**src/rtl/msg_block_fetch.sv**
```systemverilog
// msg_block_fetch: pairs 256-bit ROM reads into 512-bit SHA-256 blocks behind a valid/ready handshake (optional MSG_FETCH_BSWAP_EN byte-reverses each 32-bit word)
module msg_block_fetch #(
  parameter int MEM_ADDR_WIDTH = 7,
  parameter int CNT_WIDTH      = 8
) (
  input  logic                      clk,
  input  logic                      rstn,
  input  logic                      start,
  input  logic                      abort,
  input  logic [MEM_ADDR_WIDTH-1:0] start_addr,
  input  logic [CNT_WIDTH-1:0]      num_blocks,
  output logic                      mem_ren,
  output logic [MEM_ADDR_WIDTH-1:0] mem_raddr,
  input  logic [255:0]              mem_dout,
  output logic                      blk_valid,
  input  logic                      blk_ready,
  output logic [511:0]              blk_data,
  output logic                      blk_last,
  output logic [CNT_WIDTH-1:0]      blk_idx,
  output logic                      busy,
  output logic                      done
);
  typedef enum logic [2:0] {IDLE, RD_HI, RD_LO, CAP_LO, OUT, FIN} state_t;
  state_t                    r_state;
  logic [MEM_ADDR_WIDTH-1:0] r_ptr;
  logic [CNT_WIDTH-1:0]      r_rem;
  logic                      r_mem_ren;
  logic [MEM_ADDR_WIDTH-1:0] r_mem_raddr;
  logic                      r_blk_valid;
  logic [511:0]              r_blk_data;
  logic                      r_blk_last;
  logic [CNT_WIDTH-1:0]      r_blk_idx;
  logic                      r_busy;
  logic                      r_done;
  logic [255:0]              w_word;
  logic                      w_hs;
  assign w_hs      = r_blk_valid & blk_ready;
  assign mem_ren   = r_mem_ren;
  assign mem_raddr = r_mem_raddr;
  assign blk_valid = r_blk_valid;
  assign blk_data  = r_blk_data;
  assign blk_last  = r_blk_last;
  assign blk_idx   = r_blk_idx;
  assign busy      = r_busy;
  assign done      = r_done;
  // ROM word as it is stored into the block (optionally byte-reversed per 32-bit word)
  always_comb begin
    w_word = mem_dout;
`ifdef MSG_FETCH_BSWAP_EN
    for (int i = 0; i < 8; i++)
      w_word[32*i +: 32] = {mem_dout[32*i +: 8], mem_dout[32*i+8 +: 8], mem_dout[32*i+16 +: 8], mem_dout[32*i+24 +: 8]};
`else
`endif
  end
  // Fetch sequencer; r_ptr always holds the next address to issue and mem_raddr is zeroed whenever no read is issued
  always_ff @(posedge clk) begin
    if (!rstn) begin
      r_state     <= IDLE;
      r_ptr       <= '0;
      r_rem       <= '0;
      r_mem_ren   <= 1'b0;
      r_mem_raddr <= '0;
      r_blk_valid <= 1'b0;
      r_blk_data  <= '0;
      r_blk_last  <= 1'b0;
      r_blk_idx   <= '0;
      r_busy      <= 1'b0;
      r_done      <= 1'b0;
    end else if (abort) begin
      r_state     <= IDLE;
      r_mem_ren   <= 1'b0;
      r_mem_raddr <= '0;
      r_blk_valid <= 1'b0;
      r_blk_last  <= 1'b0;
      r_busy      <= 1'b0;
      r_done      <= 1'b0;
      if (w_hs && !r_blk_last) begin
        r_rem     <= r_rem - 1'b1;
        r_blk_idx <= r_blk_idx + 1'b1;
      end
    end else begin
      case (r_state)
        IDLE: if (start) begin
          r_busy    <= 1'b1;
          r_blk_idx <= '0;
          r_rem     <= num_blocks;
          if (num_blocks == '0) begin
            r_state <= FIN;
            r_done  <= 1'b1;
          end else begin
            r_state     <= RD_HI;
            r_mem_ren   <= 1'b1;
            r_mem_raddr <= start_addr;
            r_ptr       <= start_addr + 1'b1;
          end
        end
        RD_HI: begin
          r_mem_raddr <= r_ptr;
          r_ptr       <= r_ptr + 1'b1;
          r_state     <= RD_LO;
        end
        RD_LO: begin
          r_blk_data[511:256] <= w_word;
          r_mem_ren           <= 1'b0;
          r_mem_raddr         <= '0;
          r_state             <= CAP_LO;
        end
        CAP_LO: begin
          r_blk_data[255:0] <= w_word;
          r_blk_valid       <= 1'b1;
          r_blk_last        <= (r_rem == CNT_WIDTH'(1));
          r_state           <= OUT;
        end
        OUT: if (w_hs) begin
          r_blk_valid <= 1'b0;
          r_blk_last  <= 1'b0;
          if (r_blk_last) begin
            r_state <= FIN;
            r_done  <= 1'b1;
          end else begin
            r_rem       <= r_rem - 1'b1;
            r_blk_idx   <= r_blk_idx + 1'b1;
            r_mem_ren   <= 1'b1;
            r_mem_raddr <= r_ptr;
            r_ptr       <= r_ptr + 1'b1;
            r_state     <= RD_HI;
          end
        end
        FIN: begin
          r_done  <= 1'b0;
          r_busy  <= 1'b0;
          r_state <= IDLE;
        end
        default: r_state <= IDLE;
      endcase
    end
  end
endmodule
```
**config.mk**
```make
export PLATFORM = asap7
export DESIGN_NAME = msg_block_fetch
export DESIGN_NICKNAME = d
export VERILOG_FILES = /design/src/rtl/msg_block_fetch.sv
export SDC_FILE = /design/constraint.sdc
export NUM_CORES = 1
export LEC_CHECK = 0
export BUFFER_PORTS_ARGS = -buffer_cell BUFx2_ASAP7_75t_R
export CAP_MARGIN = 15
export CORE_MARGIN = 1
export CORE_UTILIZATION = 47
export CORNER = TC
export CTS_CLUSTER_DIAMETER = 5
export DETAILED_ROUTE_END_ITERATION = 7
export PLACE_DENSITY_LB_ADDON = 0.25
export SLEW_MARGIN = 20
export SYNTH_ARGS = -nofsm -noshare
export SYNTH_HDL_FRONTEND = slang
export SYNTH_SLANG_ARGS = --single-unit
export TNS_END_PERCENT = 5
```
**constraint.sdc**
```tcl
# times in ps, capacitances in fF
create_clock -name clk -period 290 [get_ports clk]
set_clock_uncertainty 15 [all_clocks]
set_input_delay 29 -clock clk [delete_from_list [all_inputs] [get_ports clk]]
set_output_delay 29 -clock clk [all_outputs]
set_load 5 [all_outputs]
```
# Yosys cells after proc, flatten, opt, wreduce, memory -nomap -nowiden
# Cells that the tools add are included.
[totals]
ff_bits = 550
wordCells = 99
in_bits = 276
[classes]
n_mux = 42
bitwise_logic = 3
eq_ne = 16
addsub = 4
reduce_logical = 22
[ops]
columns = ["op", "n"]
rows = [
  ["$mux W8", 10],
  ["$mux W7", 8],
  ["$pmux W8 S2", 2],
  ["$pmux W7 S4", 1],
  ["$pmux W7 S3", 1],
  ["$reduce_and A5 Y1", 4],
  ["$pmux W3 S5", 1],
  ["$add A7 B1 Y7 const B", 2],
  ["$mux W3", 4],
  ["$ne A2 B2 Y1 const B", 6],
  ["$reduce_bool A3 Y1", 4],
  ["$mux W1", 10],
  ["$reduce_and A2 Y1", 5],
  ["$ne A3 B3 Y1 const B", 3],
  ["$add A8 B1 Y8 const B", 1],
  ["$eq A8 B1 Y1 const B", 1],
  ["$logic_not A8 Y1", 1],
  ["$sub A8 B1 Y8 const B", 1],
  ["$eq A3 B2 Y1 const B", 2],
  ["$eq A3 B3 Y1 const B", 2],
  ["$pmux W1 S2", 3],
  ["$pmux W1 S3", 2],
  ["$reduce_and A6 Y1", 1],
  ["$reduce_bool A2 Y1", 2],
  ["other kinds (9)", 10],
]

# Depth between registers and ports, before layout
# Gate-level depths: netlist (run 1).
[depth]
depth_word = 5
mapped_depth = 8
depth_no_buf = 6

# Least setup slack after synthesis (run 1)
# Ideal clock, no wire load.
[synth_path]
kind = "register to register"
startpoint = "register r_state[0]"
endpoint = "register r_blk_data[175], in the netlist blk_data[175]"
arrival_ps = 272.7
slack_ps = -17.8
setup_time_ps = 20.1
period_less_slack_ps = 307.8
path_stages_with_launch = 8
path_cell_list = "DFFHQNx1 > BUFx3 > OR4x1 > BUFx2 > BUFx2 > BUFx2 > NAND2x1 > OA211x2"
[synth_between]
elab_chain_len = 2
[synth_lines]
columns = ["item", "line_no", "source"]
rows = [
  ["from (decl)", "24", "state_t r_state;"],
  ["from (signal assigned)", "58", "r_state <= IDLE;"],
  ["from (signal assigned)", "70", "r_state <= IDLE;"],
  ["from (signal assigned)", "88", "r_state <= FIN;"],
  ["$eq A3 B2 Y1", "82", "case (r_state)"],
  ["$reduce_and A2 Y1 (no line)", "--", ""],
  ["to (signal assigned)", "109", "r_blk_data[255:0] <= w_word;"],
  ["to (decl)", "30", "logic [511:0] r_blk_data;"],
]
# Every way passes these cells.
# A chain may end at the register's enable or synchronous reset.

# Final worst setup path (run 1)
[layout_path]
startpoint = "register r_state[0]"
endpoint = "register r_blk_data[105], in the netlist blk_data[105]"
# The elaborated chain is that of the path after synthesis.

==> results.cfg, run 1 <==
[worst_hold_path]
min_path_cells = 5
hold_class = input port to flip-flop
hp-start = mem_dout[59]

[run_status]
status = finished, violations left
violations = negative setup slack

[cells_and_area]
seqCellArea_sq_um = 160
drive_above_1_share = 0.614
area_growth_pct = 55.3
postLayoutCoreUtil = 0.736
nets = 4681
multiInputGateArea_sq_um = 127
n_antenna_cell = 0
fillers = 2521

[cts]
cts_root_buf = BUFx8
clk_latency_ps = 102
numCtsBuffers = 76
htreeDepth = 3
clkTransAtPathRegs_ps = 11
cts_tree = done
cts_sinks = 550
clockBufferDepth = 3

[power]
power.switching_mw = 1.57
pwr-share-clk = 0.533
p_total_mw = 6.42
vdd_drop_max_mv = 7.22
p_leak_nw = 552
switching_share = 0.245
p_int_mw = 4.84
comb_power_share = 0.104
p_seq_frac = 0.363
power_density_mw_per_mm2 = 12700

[critical_path]
cp.arrival_ps = 390
critical_path_class = flip-flop to flip-flop
cp_data_required_time_ps = 357
cp-start-kind = flip-flop
critPathCaptureType = flip-flop
r2r_cells = 7
critPathLaunch = r_state[0]$_SDFFE_PP0P_
cp_max_fo = 34
rr_startpoint = r_state[0]$_SDFFE_PP0P_

[grt]
grt.overflow.total = 0
grt_pass1_vias = 29300
grt_first_pass_wirelength_um = 15900
grt_max_degree = 117
grtUsageTotal = 0.155

[die]
num_rows = 97
ios = 808
die_area_sq_um = 804
start_util = 0.474
dieWidth_um = 28.3
coreArea_sq_um = 689
dieHeight_um = 28.3

[sta]
setup_tns_ps = -5699
period_share = 1.11
maxSlewHeadroom = 0.154
rsz0062_at_grt = yes
finalCriticalPeriod_ps = 323
whs_ps = 5.90
setup_viol = 496
tightest_slew_ps = 271
worst_slack_ps = -32.8
max_freq_mhz = 3100
finalHoldViolCount = 0
slew_violations = 0

[logic_synthesis]
yosys_warnings = 1
synth-seq-cells = 550
synth_xor_area_frac = 0.00344
syn_nets = 2823
synth_comb_area_leader = compound AO/OA/AOI/OAI gates
synth_seq_area_share = 0.492
netlist_instances = 2547
synth-compound-area-share = 0.282
synth.avg_cell_area_sq_um = 0.128
synth-simple-area-share = 0.101
syn_area_sq_um = 326
synth_cell_types = 32
synth-adder-area-share = 0

[routing]
drc_errors = 0
routedWlPerCell_um = 2.52
vias = 33700
routed_wl_um = 11900
vias_per_cell = 7.16
final_antenna_net_count = 0
dr.pass1.iters = 4
drt_iter0_markers = 809

[place]
globalplace.congestion = 0.615
dp_hpwl_um = 7160
port_buffers = 807

[run]
drv_cap = 0
stage by stage:
| step | setup WS (ps) | area (sq um) | instances |
|---|---|---|---|
| 6_report | -32.8 | 507 | 4712 |
| 5_1_grt | -32.1 | 507 | 4712 |
| 4_1_cts | -16.8 | 482 | 4376 |
| 3_5_place_dp | -19.3 | 391 | 3501 |
| 3_3_place_gp | -18.6 | 391 | 3501 |
| 2_1_floorplan | -9.74 | 327 | 2547 |
cells in the mapped netlist:
cell type | count | area (sq um)
OAI22x1 | 1 | 0.146
OA211x2 | 526 | 61.4
DFFHQNx1 | 550 | 160
AO21x1 | 275 | 24.1
INVx1 | 541 | 23.7
BUFx2 | 205 | 14.9
INVx3 | 1 | 0.0729
OAI21x1 | 6 | 0.700
NAND2x1 | 278 | 24.3
OA31x2 | 1 | 0.219
AND3x4 | 1 | 0.204
OR2x2 | 3 | 0.262
AND3x1 | 24 | 2.10
XNOR2x2 | 3 | 0.481
AOI211x1 | 2 | 0.350
AOI22x1 | 1 | 0.146
AO221x1 | 1 | 0.146
AOI21x1 | 12 | 1.40
OA222x2 | 1 | 0.175
BUFx3 | 8 | 0.700
AND2x2 | 21 | 1.84
OA21x2 | 33 | 3.37
OR4x1 | 4 | 0.408
XOR2x2 | 4 | 0.642
NOR2x1 | 13 | 1.14
BUFx6f | 1 | 0.146
AO32x1 | 1 | 0.117
INVx2 | 3 | 0.175
OR5x1 | 1 | 0.117
OR3x1 | 12 | 1.05
AND5x1 | 4 | 0.467
AND4x1 | 10 | 1.02
worst paths after layout:
kind                           endpoint  slack (ps)
max          blk_data[105]$_SDFFE_PN0P_         -33
min          blk_data[315]$_SDFFE_PN0P_           6
max reg2reg  blk_data[105]$_SDFFE_PN0P_         -33
min reg2reg       r_rem[7]$_SDFFE_PN0P_          49
state kept, by name, indices dropped and copies added (netlist names), 3 cells and up:
signal / count
r_ptr: 7
r_state: 3
blk_idx: 8
r_rem: 8
mem_raddr: 7
blk_data: 512
cell usage in the layout (no fill, tap or decap), types with 12 or more instances in the layout:
master and count:
BUFx6f 51, NAND2x1 276, AO21x1 273, OA211x2 526, BUFx16f 69, OA21x2 33
BUFx3 50, NOR2x1 13, AND2x2 19, BUFx2 1880, AOI21x1 12, INVx1 541
DFFHQNx1 550, AND3x1 21
power groups by stage:
stage               clock (mW)  sequential, mW  combinational [mW]
floorplan                    0            2.39               0.246
global placement             0            2.39               0.392
detailed placement           0            2.39               0.395
CTS                       3.41            2.33               0.566
global route              3.50            2.33               0.682
finish                    3.42            2.33               0.665
routing by layer:
layer / GRT usage / vias to the layer above / wire, um / share of wire
M1: - / 12100 / - / -
M2: 0.315 / 17400 / 3440 / 0.29
M3: 0.313 / 3409 / 5790 / 0.49
M4: 0.0731 / 744 / 1890 / 0.16
M5: 0.0616 / 4 / 769 / 0.065
M6: 0 / 0 / 1 / 0.000084
M7: 0 / - / 0 / 0
critical path: stages (launching register included):
cell	delay (ps)
DFFHQNx1	52
BUFx6f	25
BUFx6f	19
OR4x1	45
BUFx6f	29
BUFx10	42
NAND2x1	23
OA211x2	30
timing repair:
action,CTS,global route
resized for setup,36,8
gates cloned,1,0
setup buffers,2,0
endpoints found under the setup margin,526,538
endpoints found under the hold margin,540,235
pin swaps,14,8
hold buffers,730,336
final cells by class:
| class | count | share of cell area |
|---|---|---|
| Timing Repair Buffer | 1994 | 0.301 |
| Sequential cell | 550 | 0.316 |
| Clock inverter | 40 | 0.0147 |
| Tap cell | 243 | 0.0140 |
| Inverter | 545 | 0.0473 |
| Clock buffer | 102 | 0.0563 |
| Multi-Input combinational cell | 1238 | 0.250 |
cells by family (layout without fill, tap and decap cells):
| logic type | Yosys count | after routing |
|---|---|---|
| AOI/OAI and AO/OA | 860 | 860 |
| xor gates and xnor gates | 7 | 7 |
| buffers and inverters | 759 | 2681 |
| DFF | 550 | 550 |
| and+or+nand+nor | 371 | 371 |
(Power assumes the default switching activity.)
==> inputs of run 2 (changes only) <==
CORE_AREA = 1 1 27 27.2   (was default)
CORE_MARGIN = default   (was 1)
CORE_UTILIZATION = default   (was 47)
DIE_AREA = 0 0 28 28.2   (was default)
clock period = 300 ps   (was 290 ps; I/O delays follow)
==> results.cfg, run 2 (synthesis gave the netlist of run 1 again) <==
[run_status]
status = finished, violations left
violations = negative hold slack, negative setup slack

[critical_path]
cp_data_required_time_ps = 365
rr_startpoint = r_state[2]$_SDFFE_PP0P_
cp-start-kind = flip-flop
r2r_setup_slack_ps = -20
slowest_delay_ps = 58
cp.arrival_ps = 385
r2r-end = blk_data[70]$_SDFFE_PN0P_
path_depth = 7
cp_top_family = buffers and inverters
path_buf_inv = 4
cp_max_fo = 26
critical_path.cell_chain = BUFx3 > INVx3 > OR4x1 > BUFx10 > BUFx6f > NAND2x1 > OA211x2
slowest_stage = DFFHQNx1
r2r_cells = 7
worstSetupEndpoint = blk_data[70]$_SDFFE_PN0P_
critPathLaunch = r_state[2]$_SDFFE_PP0P_
critPathCaptureType = flip-flop
critical_path_class = flip-flop to flip-flop

[power]
p_int_mw = 4.61
comb_power_share = 0.102
power_density_mw_per_mm2 = 12100
power.switching_mw = 1.48
p_leak_nw = 559
vdd_drop_max_mv = 7.48
switching_share = 0.243
pwr-share-clk = 0.528
p_seq_frac = 0.370

[cells_and_area]
fillers = 2458
n_antenna_cell = 0
nets = 4587
drive_above_1_share = 0.609
seqCellArea_sq_um = 160
final_common_cell = BUFx2
area_growth_pct = 54.0
final_cell_mix = 1780 x BUFx2, 549 x DFFHQNx1, 541 x INVx1
postLayoutCoreUtil = 0.747
largest_register_ffs = 512
multiInputGateArea_sq_um = 128

[grt]
grtUsageTotal = 0.161
grt_first_pass_wirelength_um = 16300
grt_max_degree = 93
grt.overflow.total = 0
grt_pass1_vias = 29200

[routing]
dr.pass1.iters = 4
routed_wl_um = 12000
vias_per_cell = 7.26
vias = 33400
drc_errors = 0
routedWlPerCell_um = 2.61
drt_iter0_markers = 705
final_antenna_net_count = 0

[cts]
clk_latency_ps = 98
clkTransAtPathRegs_ps = 12
cts_tree = done
numCtsBuffers = 72
cts_root_buf = BUFx8
htreeDepth = 3
clockBufferDepth = 3
cts_sinks = 550

[sta]
finalHoldViolCount = 1
slew_violations = 0
finalCriticalPeriod_ps = 320
period_share = 1.07
rsz0062_at_grt = yes
whs_ps = -0.746
setup_viol = 250
tightest_slew_ps = 204
worst_slack_ps = -20.1
maxSlewHeadroom = 0.363
max_freq_mhz = 3120

[die]
start_util = 0.485
ios = 808
num_rows = 96
dieWidth_um = 28
die_area_sq_um = 790
dieHeight_um = 28.2
coreArea_sq_um = 673

[run]
drv_cap = 0

[place]
dp_hpwl_um = 7120
port_buffers = 807
globalplace.congestion = 0.616

[worst_hold_path]
hold_class = input port to flip-flop
==> run 2: final cells by class <==
class,count,area share
clock buffers,96,0.0551
clock inverters,35,0.0133
multi-input cells,1238,0.255
flip-flops and latches,550,0.319
well taps,241,0.0140
inverters,545,0.0477
repair buffers,1904,0.296
==> run 2: tightest hold or removal path: cells and delay by family <==
family | cells | cell delay [ps]
AO/OA/AOI/OAI | 1 | 32
buffers and inverters | 2 | 48
==> run 2: how the worst min path moves through the flow <==
stage / from / depth (start not counted) / endpoint / slack, ps
finish: rstn / 3 / blk_idx[0]$_SDFFE_PN0P_ / -0.7
global route: mem_dout[155] / 5 / blk_data[155]$_SDFFE_PN0P_ / -0.9
CTS: mem_dout[247] / 2 / blk_data[503]$_SDFFE_PN0P_ / -51
detailed placement: num_blocks[7] / 3 / r_rem[7]$_SDFFE_PN0P_ / 46
global placement: num_blocks[7] / 3 / r_rem[7]$_SDFFE_PN0P_ / 45
floorplan: num_blocks[7] / 2 / r_rem[7]$_SDFFE_PN0P_ / 22
==> run 2: stage by stage <==
stage	worst slack (ps)	instance area [sq um]	TNS [ps]	power (mW)	std cells
after floorplan	-7.77	326	-1556	2.54	2547
after global placement	-13.2	389	-1755	2.68	3480
after detailed placement	-15.2	389	-2496	2.68	3480
after CTS	-14.3	480	-756	6.00	4356
after global routing	-27.2	503	-4056	6.17	4609
final	-20.1	503	-2204	6.09	4609
==> run 2: what timing repair did <==
item	4_1_cts	5_1_grt
gates cloned	6	8
setup endpoints to repair	495	475
pin swaps	9	38
hold buffers	727	242
resized for setup	43	57
hold endpoints to repair	543	226
setup buffers	12	3
==> run 2: per-layer routing <==
metal  wire [um]  track usage  up-vias
M4          1860       0.0761      723
M2          3470        0.322    17300
M6             2            0        6
M7             0            0        -
M1             -            -    11900
M3          5910        0.327     3490
M5           801       0.0646       12
==> run 2: power by group through the flow <==
stage          combinational, mW  clock [mW]  sequential (mW)
6_report                   0.618        3.22             2.25
2_1_floorplan              0.237           0             2.31
5_1_grt                    0.635        3.29             2.25
3_5_place_dp               0.376           0             2.31
4_1_cts                    0.540        3.20             2.25
3_3_place_gp               0.373           0             2.31
==> inputs of run 3 (changes only) <==
CORE_AREA = default   (was 1 1 27 27.2)
CORE_MARGIN = 1   (was default)
CORE_UTILIZATION = 47   (was default)
DIE_AREA = default   (was 0 0 28 28.2)
clock period = 271 ps   (was 300 ps; I/O delays follow)
==> results.cfg, run 3 (synthesis gave the netlist of run 1 again) <==
[die]
dieHeight_um = 28.3
ios = 808
start_util = 0.474
coreArea_sq_um = 689
num_rows = 97
die_area_sq_um = 804
dieWidth_um = 28.3

[cts]
cts_tree = done
clockBufferDepth = 3
cts_sinks = 550
numCtsBuffers = 77
clkTransAtPathRegs_ps = 14
clk_latency_ps = 102
cts_root_buf = BUFx8
htreeDepth = 3

[place]
dp_hpwl_um = 7060
globalplace.congestion = 0.615
port_buffers = 807
pre_cts_ws_ps = -46.2

[critical_path]
rr_startpoint = r_state[2]$_SDFFE_PP0P_
critPathLaunch = abort
r2r-end = blk_data[28]$_SDFFE_PN0P_
slowest_stage = NAND2x1
cp-start-kind = input port
cp_max_fo = 131
cp.arrival_ps = 397
r2r_cells = 6
worstSetupEndpoint = r_state[2]$_SDFFE_PP0P_
critical_path_class = input port to flip-flop
critical_path.cell_chain = BUFx2 > BUFx2 > INVx5 > BUFx24 > BUFx24 > NAND2x1 > AOI21x1
slowest_delay_ps = 122
cp_data_required_time_ps = 338
critPathCaptureType = flip-flop
r2r_setup_slack_ps = -51

[cells_and_area]
drive_above_1_share = 0.622
fillers = 2396
seqCellArea_sq_um = 160
nets = 4696
largest_register_ffs = 512
area_growth_pct = 58.4
multiInputGateArea_sq_um = 129
final_common_cell = BUFx2
final_cell_mix = 1873 x BUFx2, 548 x DFFHQNx1, 540 x INVx1
n_antenna_cell = 0

[routing]
wl_m2_um = 3520
vias = 33800
drt_iter0_markers = 722
final_antenna_net_count = 0
dr_wl_m4_um = 1930
top_layer = M7
routed-wl-m3_um = 5850
vias_per_cell = 7.16
drc_errors = 0
dr.pass1.iters = 6
routedWlPerCell_um = 2.55
routed_wl_um = 12000

[sta]
rsz0062_at_grt = yes
period_share = 1.22
finalCriticalPeriod_ps = 331
worst_slack_ps = -59.6
maxSlewHeadroom = -0.103
setup_viol = 547
whs_ps = 4.74
slew_violations = 30
max_freq_mhz = 3020
finalHoldViolCount = 0
tightest_slew_ps = 353

[run_status]
violations = max-slew violations, negative setup slack
status = finished, violations left

[grt]
grtUsageTotal = 0.157
grt_max_degree = 135
grt_first_pass_wirelength_um = 16100
grt_pass1_vias = 29300
grt.overflow.total = 0

[run]
drv_cap = 0

[power]
vdd_drop_max_mv = 9.04
power_density_mw_per_mm2 = 13800
p_leak_nw = 576

[worst_hold_path]
hold_class = input port to flip-flop
run 3: per-layer routing:
layer  vias to the layer above  global-route usage
M1                       12200                   -
M2                       17500               0.324
M3                        3408               0.315
M4                         709              0.0722
M5                           8              0.0582
M6                           2             0.00116
M7                           -            0.000697
run 3: worst min-delay path by stage:
stage               cells past startpoint     startpoint                          to  slack (ps)
floorplan                               2  num_blocks[7]       r_rem[7]$_SDFFE_PN0P_          19
global placement                        3  num_blocks[7]       r_rem[7]$_SDFFE_PN0P_          41
detailed placement                      3  num_blocks[7]       r_rem[7]$_SDFFE_PN0P_          42
CTS                                     2  mem_dout[139]  blk_data[139]$_SDFFE_PN0P_         -57
global route                            5  num_blocks[0]       r_rem[0]$_SDFFE_PN0P_           1
finish                                  7  start_addr[2]   mem_raddr[2]$_SDFFE_PP0P_           5
run 3: area by class of cell:
class / instances / share of cell area
well taps: 243 / 0.0137
flip-flops and latches: 550 / 0.310
clock inverters: 37 / 0.0148
inverters: 545 / 0.0464
repair buffers: 2008 / 0.305
clock buffers: 104 / 0.0611
multi-input cells: 1238 / 0.249
run 3: what timing repair did:
item / CTS / global route
endpoints found under the setup margin: 542 / 543
hold buffers: 732 / 334
cloned: 5 / 7
gates resized for setup: 46 / 42
setup buffers: 4 / 1
endpoints found under the hold margin: 546 / 208
pin swaps: 15 / 9
run 3: critical path, delay by kind of cell:
family | cells | cell delay, ps
compound gates | 1 | 26
buf+inv | 5 | 115
simple gates | 1 | 122
run 3: through the flow:
stage | area (sq um) | utilization | std cells | TNS, ps | total power [mW]
after CTS | 488 | 0.709 | 4382 | -13043 | 7.00
after detailed placement | 392 | 0.570 | 3500 | -13985 | 2.98
after global placement | 392 | 0.570 | 3500 | -11801 | 2.97
final | 517 | 0.751 | 4725 | -16211 | 7.13
after floorplan | 330 | - | 2547 | -10349 | 2.82
after global routing | 517 | 0.751 | 4725 | -19057 | 7.24
run 3: report_power, final:
part           internal (mW)  switching (mW)
Combinational          0.395           0.325
Sequential              2.48          0.0146
Clock                   2.57            1.34
Total                   5.45            1.68
